`config.mk`:
```
export PLATFORM = ihp-sg13g2
export DESIGN_NAME = seq_pattern_detector
export DESIGN_NICKNAME = d
export VERILOG_FILES = /design/src/rtl/seq_det_pkg.sv /design/src/rtl/sat_counter.sv /design/src/rtl/seq_pattern_detector.sv
export SDC_FILE = /design/constraint.sdc
export NUM_CORES = 1
export LEC_CHECK = 0
export BUFFER_PORTS_ARGS = -buffer_cell sg13g2_buf_2
export CAP_MARGIN = 20
export CORE_ASPECT_RATIO = 0.8
export CORE_UTILIZATION = 32
export DETAILED_ROUTE_END_ITERATION = 7
export REMOVE_ABC_BUFFERS = 1
export SYNTH_ARGS = -nofsm -noshare
export SYNTH_HDL_FRONTEND = slang
export SYNTH_SLANG_ARGS = --single-unit
export TNS_END_PERCENT = 50
```
`constraint.sdc`:
```
create_clock -name clk -period 1.97 [get_ports clk]
set_clock_uncertainty 0.2 [all_clocks]
set_input_delay 0.591 -clock clk [delete_from_list [all_inputs] [get_ports clk]]
set_output_delay 0.591 -clock clk [all_outputs]
set_load 0.005 [all_outputs]
```
`src/rtl/seq_det_pkg.sv`:
```
// Shared types and helpers for the serial pattern detector.
package seq_det_pkg;

  typedef enum logic [1:0] {
    ST_DISABLED = 2'd0,
    ST_FILL     = 2'd1,
    ST_HUNT     = 2'd2
  } det_state_t;

  function automatic int len_w(input int max_len);
    return $clog2(max_len + 1);
  endfunction

endpackage

```
`src/rtl/sat_counter.sv`:
```
// Saturating up-counter with sticky saturation flag; clear wins over hold but not over a same-cycle increment.
module sat_counter #(
  parameter int W = 8
) (
  input  logic         clk,
  input  logic         reset,
  input  logic         inc,
  input  logic         clr,
  output logic [W-1:0] count,
  output logic         sat
);

  localparam logic [W-1:0] CNT_MAX = '1;

  always_ff @(posedge clk or posedge reset) begin
    if (reset) begin
      count <= '0;
      sat   <= 1'b0;
    end else if (clr) begin
      count <= inc ? W'(1) : '0;
      sat   <= inc && (W == 1);
    end else if (inc && !sat) begin
      count <= count + W'(1);
      sat   <= (count == CNT_MAX - W'(1));
    end
  end

endmodule

```
`src/rtl/seq_pattern_detector.sv`:
```
// Programmable serial pattern detector with registered match pulse and saturating match counter.
//   state    | meaning
//   DISABLED | en low; history and fill held clear
//   FILL     | collecting the first len bits since enable/config/non-overlap match
//   HUNT     | history holds len valid bits; every beat is compared
module seq_pattern_detector
  import seq_det_pkg::*;
#(
  parameter int                 MAX_LEN     = 8,
  parameter int                 CNT_W       = 8,
  parameter logic [MAX_LEN-1:0] RST_PATTERN = MAX_LEN'(4'b1001),
  parameter int                 RST_LEN     = 4,
  parameter logic               RST_OVERLAP = 1'b1,
  localparam int                LEN_W       = len_w(MAX_LEN)
) (
  input  logic               clk,
  input  logic               reset,
  input  logic               en,
  input  logic               cfg_we,
  input  logic [MAX_LEN-1:0] cfg_pattern,
  input  logic [LEN_W-1:0]   cfg_len,
  input  logic               cfg_overlap,
  output logic               cfg_err,
  input  logic               data_valid,
  input  logic               data_in,
  output logic               detected,
  output logic [CNT_W-1:0]   match_count,
  output logic               count_sat,
  input  logic               clear_count
);

  det_state_t         state;
  logic [MAX_LEN-1:0] pattern_q;
  logic [MAX_LEN-1:0] history_q;
  logic [LEN_W-1:0]   len_q;
  logic [LEN_W-1:0]   fill_q;
  logic               overlap_q;

  logic               cfg_ok;
  logic               beat;
  logic               compare;
  logic               match;
  logic [MAX_LEN-1:0] history_nx;
  logic [MAX_LEN-1:0] mask;
  logic [LEN_W-1:0]   fill_inc;

  assign cfg_ok     = cfg_we && (cfg_len != '0) && (cfg_len <= LEN_W'(MAX_LEN));
  // A config write always steals the data beat of the same cycle.
  assign beat       = en && data_valid && !cfg_we;
  assign history_nx = {history_q[MAX_LEN-2:0], data_in};
  assign fill_inc   = fill_q + LEN_W'(1);
  assign compare    = beat && ((state == ST_HUNT) || (fill_inc >= len_q));
  assign match      = compare && (((history_nx ^ pattern_q) & mask) == '0);

  always_comb begin
    mask = '0;
    for (int i = 0; i < MAX_LEN; i++) begin
      mask[i] = (i < int'(len_q));
    end
  end

  always_ff @(posedge clk or posedge reset) begin
    if (reset) begin
      state     <= ST_DISABLED;
      pattern_q <= RST_PATTERN;
      len_q     <= LEN_W'(RST_LEN);
      overlap_q <= RST_OVERLAP;
      history_q <= '0;
      fill_q    <= '0;
      detected  <= 1'b0;
      cfg_err   <= 1'b0;
    end else begin
      detected <= match;
      cfg_err  <= cfg_we && !cfg_ok;
      if (cfg_ok) begin
        pattern_q <= cfg_pattern;
        len_q     <= cfg_len;
        overlap_q <= cfg_overlap;
        history_q <= '0;
        fill_q    <= '0;
        state     <= en ? ST_FILL : ST_DISABLED;
      end else if (!en) begin
        history_q <= '0;
        fill_q    <= '0;
        state     <= ST_DISABLED;
      end else if (beat) begin
        history_q <= history_nx;
        if (match && !overlap_q) begin
          fill_q <= '0;
          state  <= ST_FILL;
        end else if (compare) begin
          fill_q <= len_q;
          state  <= ST_HUNT;
        end else begin
          fill_q <= fill_inc;
          state  <= ST_FILL;
        end
      end else if (state == ST_DISABLED) begin
        state <= ST_FILL;
      end
    end
  end

  sat_counter #(
    .W(CNT_W)
  ) u_match_cnt (
    .clk  (clk),
    .reset(reset),
    .inc  (match),
    .clr  (clear_count),
    .count(match_count),
    .sat  (count_sat)
  );

endmodule

```
==> key figures, run 1 <==
Power
  • Peak supply drop: 2.377 mV
  • Leak: between 400 and 500 nW
  • Total power: 1.625 mW
  • PD cells: 401.1 nW/um^2

Routing
  • Via Count: 1,611
  • Drt pass-1 iters: 4
  • Drt first-iter violations: 90
  • DR WL/cell: 23.43 um
  • DRC violations left: 0
  • Vias per cell: between 6 and 7
  • Post-route ant nets: 0
  • Drt total wl: approximately 6300 um

Timing
  • Final setup viols: 0
  • Worst-Margin Slew: 256.9 ps
  • Hold Violations, Final: 0
  • Hold_ws: 94.81 ps
  • Maximum clock frequency: 0.5820 GHz
  • RSZ-0062 raised after global routing: no
  • Final WS setup: 251.9 ps
  • Crit path time final: between 1500 and 2000 ps
  • Rel. slew slack: 89.75%
  • Max-fanout violation count: 0
  • Fin crit share: 87.22%
  • Fin. max-slew vios: 0
  • Sum Neg Setup Slack: 0 ps

Floorplanning
  • Initial Util: between 30% and 40%
  • Height of the die: around 130 um
  • Tap cell count: 0
  • I/O pins: 31
  • CORE AREA: 10,760 um^2
  • Rows: 24
  • DIE WIDTH: 154.2 um
  • Die area: 20,090 um^2

Clock tree
  • CTS root buffer: buf_4
  • CTS Sinks: 37
  • H-tree depth: 3
  • TritonCTS buffer count: 9
  • Setup bufs post-CTS: 0
  • Clk slew on worst S/H paths: 40 ps
  • CTS tree: built
  • Clock Latency Late Sink: 230 ps
  • Hold_buf cts: 0
  • Number of gates resized after cts: 0
  • Longest Clk Path Bufs: 2

Global routing
  • Total grt overflow: 0
  • Largest net degree at the start of global routing: 9
  • Number of global-route vias before repair: 1,724
  • Initial antenna violation count: 0
  • First-pass GRT wire length: 10,430 um
  • Tot GR Track Use: 4.550%

Finish
  • Synth-to-Final Area Change: 11.43%
  • Post-Layout Inst Area: a little over 4000 um^2
  • Finished Core Util: 37.65%
  • N_diodes: 0
  • Cell Count, Final, Fillers Out: between 200 and 300
  • Final nets: 286
  • Layout cell share with drive strength beyond 1: 17.98%
  • Fillers: 688

Status
  • Outcome: complete, no violations

Worst setup path
  • Setup Crit Path Kind: reg -> reg
  • Endpoint class of the critical path: register
  • Slowest cell on the critical path: dfrbpq_1
  • CP peak stage delay: 270 ps
  • Critical Path Fanout Max: 8
  • CP arrival: 1640 ps
  • Cells along the critical path: nand3_1 > xnor2_1 > a221oi_1 > a221oi_1 > buf_1 > nor4_1 > xnor2_1 > nor2_1
  • Buf/Inv on CP: 1
  • CP Data Required Time: approximately 1900 ps
  • R2R setup slack: 250 ps
  • Startpoint types: register
  • Delay-heaviest family, CP: simple AND/OR/NAND/NOR gates

Yosys
  • Top cells by area, synth: dfrbpq_1 50%, nand2_1 6.4%, xnor2_1 4.4%, mux2_1 4.0%, buf_8 3.9%
  • Yosys top cell by area: dfrbpq_1
  • Mapped Area: 3634 um^2
  • Avg Cell Area, Syn: 16.98 um^2
  • Ys Warns: 1
  • FF+latch count, synth: 37
  • Yosys cell types: 28
  • Post-synth top area share: between 40% and 50%
  • Sequential-to-total area share from yosys stat: 49.88%
  • Cells after synthesis: about 210

Place
  • Setup slack at placement: between 15 and 20 ps
  • Placed Area: 3903 um^2
  • I/O Buffers: 30
  • Dpl cells: 255
  • RD Place Congestion: 0.4998
  • Post-DP HPWL: 4897 um

Run
  • Maxcap violations: 0

Worst hold path
  • Worst hold path type: reg -> reg
-- worst paths after layout --
check                                          from                                to  cells past startpoint
max reg2reg                   fill_q[1]$_DFFE_PP0P_  u_match_cnt.count[6]$_DFFE_PP0P_                      8
min in group asynchronous                     reset             fill_q[1]$_DFFE_PP0P_                      2
max in group asynchronous                     reset                detected$_DFF_PP0_                      3
max                           fill_q[1]$_DFFE_PP0P_  u_match_cnt.count[6]$_DFFE_PP0P_                      8
min reg2reg                pattern_q[0]$_DFFE_PP1P_          pattern_q[0]$_DFFE_PP1P_                      2
min                        pattern_q[0]$_DFFE_PP1P_          pattern_q[0]$_DFFE_PP1P_                      2
-- flip-flops by register name (all words and copies together) (netlist names) --
| register | flops |
|---|---|
| state | 2 |
| detected | 1 |
| overlap_q | 1 |
| u_match_cnt.count | 8 |
| fill_q | 4 |
| u_match_cnt.sat | 1 |
| pattern_q | 8 |
| history_q | 7 |
| cfg_err | 1 |
| len_q | 4 |
-- cell type report --
cell class	count	area (um^2)	area share (%)
Clock inverter	3	16.33	0.4032
Sequential cell	37	1813	44.76
Timing Repair Buffer	51	446.3	11.02
Clock buffer	9	130.6	3.226
Multi-Input combinational cell	156	1584	39.11
Inverter	11	59.88	1.478
-- cells in the final DEF (no fill, tap or decap), types with 4 or more instances in the layout --
| master | netlist | layout |
|---|---|---|
| inv_1 | 11 | 14 |
| nand2b_1 | 5 | 5 |
| or2_1 | 5 | 5 |
| buf_4 | 1 | 9 |
| xnor2_1 | 11 | 11 |
| mux2_1 | 8 | 8 |
| nor4_1 | 4 | 4 |
| a22oi_1 | 5 | 5 |
| dfrbpq_1 | 37 | 37 |
| buf_2 | 0 | 33 |
| nor2b_1 | 4 | 4 |
| nor3_1 | 9 | 9 |
| xor2_1 | 6 | 6 |
| o21ai_1 | 15 | 15 |
| nor2_1 | 16 | 16 |
| buf_1 | 3 | 17 |
| a21oi_1 | 14 | 14 |
| nand2_1 | 32 | 32 |
| a221oi_1 | 4 | 4 |
-- Yosys cell counts (all sizes together) --
| cell | count |
|---|---|
| nor2 | 17 |
| nor3 | 10 |
| xor2 | 6 |
| nand3 | 3 |
| or2 | 5 |
| nand2b | 5 |
| and2 | 3 |
| a21o | 3 |
| nor2b | 4 |
| nor4 | 5 |
| and3 | 1 |
| nand4 | 3 |
| mux2 | 8 |
| a21oi | 14 |
| a221oi | 4 |
| or3 | 2 |
| xnor2 | 11 |
| a22oi | 5 |
| o21ai | 15 |
| dfrbpq | 37 |
| nand2 | 32 |
| inv | 11 |
| buf | 10 |
-- worst reg2reg max path, stage by stage, from the launching register on --
cell and delay (ps):
dfrbpq_1 270, nand3_1 150, xnor2_1 150, a221oi_1 170
a221oi_1 130, buf_1 160, nor4_1 200, xnor2_1 130
nor2_1 40
-- routing by layer --
metal | routed length [um] | up-vias | track usage, %
Metal1 | - | 862 | -
Metal2 | 2992 | 727 | 9.863
Metal3 | 3172 | 22 | 8.397
Metal4 | 90 | 0 | 0.06740
Metal5 | 0 | - | 0
-- report_power, final --
group	total (mW)	switching [mW]	internal [mW]
clock	0.350	0.178	0.172
combinational	0.172	0.0898	0.0822
sequential	1.10	0.0299	1.07
total	1.62	0.298	1.33
-- kinds of logic after synthesis --
| kind of cell | count (synthesis) | share of synthesized area (%) |
|---|---|---|
| AO/OA/AOI/OAI | 41 | 11.38 |
| XOR/XNOR | 17 | 6.790 |
| buffers and inverters | 21 | 6.541 |
| flip-flops | 37 | 49.88 |
| multiplexers | 8 | 3.994 |
| AND/OR/NAND/NOR | 90 | 21.42 |
No activity file was read; power rests on OpenSTA's default activity.
==> inputs of run 2 (changes only) <==
--- a/config.mk
+++ b/config.mk
@@ -8,8 +8,10 @@
 export BUFFER_PORTS_ARGS = -buffer_cell sg13g2_buf_2
 export CAP_MARGIN = 20
 export CORE_ASPECT_RATIO = 0.8
-export CORE_UTILIZATION = 32
+export CORE_UTILIZATION = 57
+export CTS_CLUSTER_SIZE = 6
 export DETAILED_ROUTE_END_ITERATION = 7
+export PLACE_DENSITY = 0.81
 export REMOVE_ABC_BUFFERS = 1
 export SYNTH_ARGS = -nofsm -noshare
 export SYNTH_HDL_FRONTEND = slang
==> key figures, run 2 (synthesis gave the netlist of run 1 again) <==
Clock tree
  • CTS Sinks: 37 (unchanged)
  • Clk slew on worst S/H paths: 40 ps (about the same)
  • TritonCTS buffer count: 9 (unchanged)
  • CTS root buffer: buf_4
  • Hold_buf cts: 0 (unchanged)
  • Number of gates resized after cts: 0 (unchanged)
  • CTS tree: built
  • H-tree depth: 3 (unchanged)
  • Longest Clk Path Bufs: 2 (unchanged)
  • Clock Latency Late Sink: 220 ps (about the same)
  • Setup bufs post-CTS: 0 (unchanged)

Routing
  • Metal3 wire len: 2865 um (-9.7%)
  • Post-route ant nets: 0 (unchanged)
  • Via Count: 1,604 (-0.43%)
  • WL Metal2: 3001 um (+0.30%)
  • Drt total wl: 5917 um (-5.4%)
  • Vias per cell: 5.985 (-0.81%)
  • DRC violations left: 0 (unchanged)
  • Metal4 wire len: 50 um (-44%)
  • Drt first-iter violations: 110 (+22%)
  • DR WL/cell: 22.08 um (-5.8%)
  • Drt pass-1 iters: 4 (unchanged)

Place
  • Placed Area: 3923 um^2 (+0.51%)
  • I/O Buffers: 30 (unchanged)
  • Post-DP HPWL: 4576 um (-6.6%)
  • RD Place Congestion: 0.5213 (+4.3%)

Finish
  • Most common cell after layout, fill and taps aside: dfrbpq_1
  • Final nets: 287 (+0.35%)
  • Biggest registers after layout: pattern_q x8, u_match_cnt.count x8, history_q x7
  • Multi-input logic area: 1584 um^2 (unchanged)
  • Post-Layout Inst Area: 4070 um^2 (+0.49%)
  • Synth-to-Final Area Change: 11.98%
  • Reg area: 1813 um^2 (unchanged)
  • Fillers: 303 (-56%)
  • Layout cell share with drive strength beyond 1: 17.54% (-0.44 points)
  • N_diodes: 0 (unchanged)
  • Most frequent cells in the layout: 37 x dfrbpq_1, 32 x nand2_1, 31 x buf_2

Status
  • Outcome: complete, no violations

Floorplanning
  • Initial Util: 60.15% (+26 points)
  • Tap cell count: 0 (unchanged)
  • CORE AREA: 6042 um^2 (-44%)
  • Height of the die: 106.4 um (-18%)
  • I/O pins: 31 (unchanged)
  • DIE WIDTH: 124.3 um (-19%)
  • Die area: 13,230 um^2 (-34%)
  • Rows: 18 (-25%)

Worst setup path
  • Critical Path Fanout Max: 8 (unchanged)
  • Startpoint types: register
  • CP Data Required Time: 1880 ps (about the same)
  • CP arrival: 1660 ps (+20 ps)
  • Slowest cell on the critical path: dfrbpq_1
  • Endpoint class of the critical path: register
  • Setup Crit Path Kind: reg -> reg
  • Cells along the critical path: nand3_1 > xnor2_1 > a221oi_1 > a221oi_1 > buf_1 > nor4_1 > xnor2_1 > nor2_1
  • CP peak stage delay: 260 ps (about the same)

Global routing
  • Initial antenna violation count: 0 (unchanged)
  • Number of global-route vias before repair: 1,666 (-3.4%)
  • Tot GR Track Use: 6.653% (+2.1 points)
  • Largest net degree at the start of global routing: 9 (unchanged)
  • Total grt overflow: 0 (unchanged)
  • First-pass GRT wire length: 9806 um (-5.9%)

Timing
  • Max-fanout violation count: 0 (unchanged)
  • Hold Violations, Final: 0 (unchanged)
  • Rel. slew slack: 90.74% (+0.98 points)
  • Worst-Margin Slew: 232.2 ps (-24.67 ps)
  • Crit path time final: 1756 ps (+37.67 ps)
  • Fin. max-slew vios: 0 (unchanged)
  • Maximum clock frequency: 0.5695 GHz (-2.1%)
  • Hold_ws: 95.25 ps (+0.4436 ps)
  • Final setup viols: 0 (unchanged)
  • Sum Neg Setup Slack: 0 ps (unchanged)
  • RSZ-0062 raised after global routing: no
  • Fin crit share: 89.13% (+1.9 points)

Power
  • Leak: 144.1 nW (-67%)
  • PD cells: 396.8 nW/um^2 (-1.1%)
  • Total power: 1.615 mW (-0.60%)
  • Peak supply drop: 6.819 mV (+190%)

Run
  • Maxcap violations: 0 (unchanged)

Worst hold path
  • Worst hold path type: reg -> reg
run 2: changes by cell type in the layout (fill, tap and decap cells not counted), sizes merged:
cell | before | now
buf | 60 | 61
run 2: through the flow:
stage | instances | setup slack (ps) | utilization (%)
global placement | 256 | 40.60 | 64.92
global route | 268 | 30.56 | 67.36
finish | 268 | 214.2 | 67.36
detailed placement | 256 | 8.980 | 64.92
floorplan | 204 | -41.96 | -
CTS | 268 | 213.5 | 67.36
run 2: critical path, delay by kind of cell, from the launching register on:
kind / cells / cell delay [ps]
AOI/OAI and AO/OA: 2 / 290
DFF: 1 / 260
and+or+nand+nor: 3 / 430
xor gates and xnor gates: 2 / 280
buffers and inverters: 1 / 180
run 2: path summary, 6_finish.rpt:
check,start,endpoint,slack (ps),depth (start not counted)
setup reg to reg,fill_q[1]$_DFFE_PP0P_,u_match_cnt.count[6]$_DFFE_PP0P_,210,8
hold / removal,pattern_q[0]$_DFFE_PP1P_,pattern_q[0]$_DFFE_PP1P_,100,2
min in group asynchronous,reset,u_match_cnt.count[2]$_DFFE_PP0P_,470,2
setup / recovery,fill_q[1]$_DFFE_PP0P_,u_match_cnt.count[6]$_DFFE_PP0P_,210,8
max in group asynchronous,reset,pattern_q[5]$_DFFE_PP0P_,720,4
hold reg to reg,pattern_q[0]$_DFFE_PP1P_,pattern_q[0]$_DFFE_PP1P_,100,2
run 2: layer usage:
metal	GRT usage (%)	share of wire, %	vias to the layer above
Metal5	0	0	-
Metal4	0	0.85	0
Metal3	11.09	48	21
Metal2	16.29	51	721
Metal1	-	-	862
run 2: where the power goes:
part           internal (mW)  total (mW)  switching (mW)
Sequential              1.07        1.10          0.0312
Clock                  0.172       0.338           0.166
Combinational         0.0836       0.173          0.0892
Total                   1.33        1.61           0.287
run 2: cell type report:
type                       instances  share of cell area [%]
multi-input combinational        156                   38.92
inverter                          11                   1.471
sequential                        37                   44.54
clock inverter                     3                  0.4012
clock buffer                       9                   3.210
timing repair buffer              52                   11.46
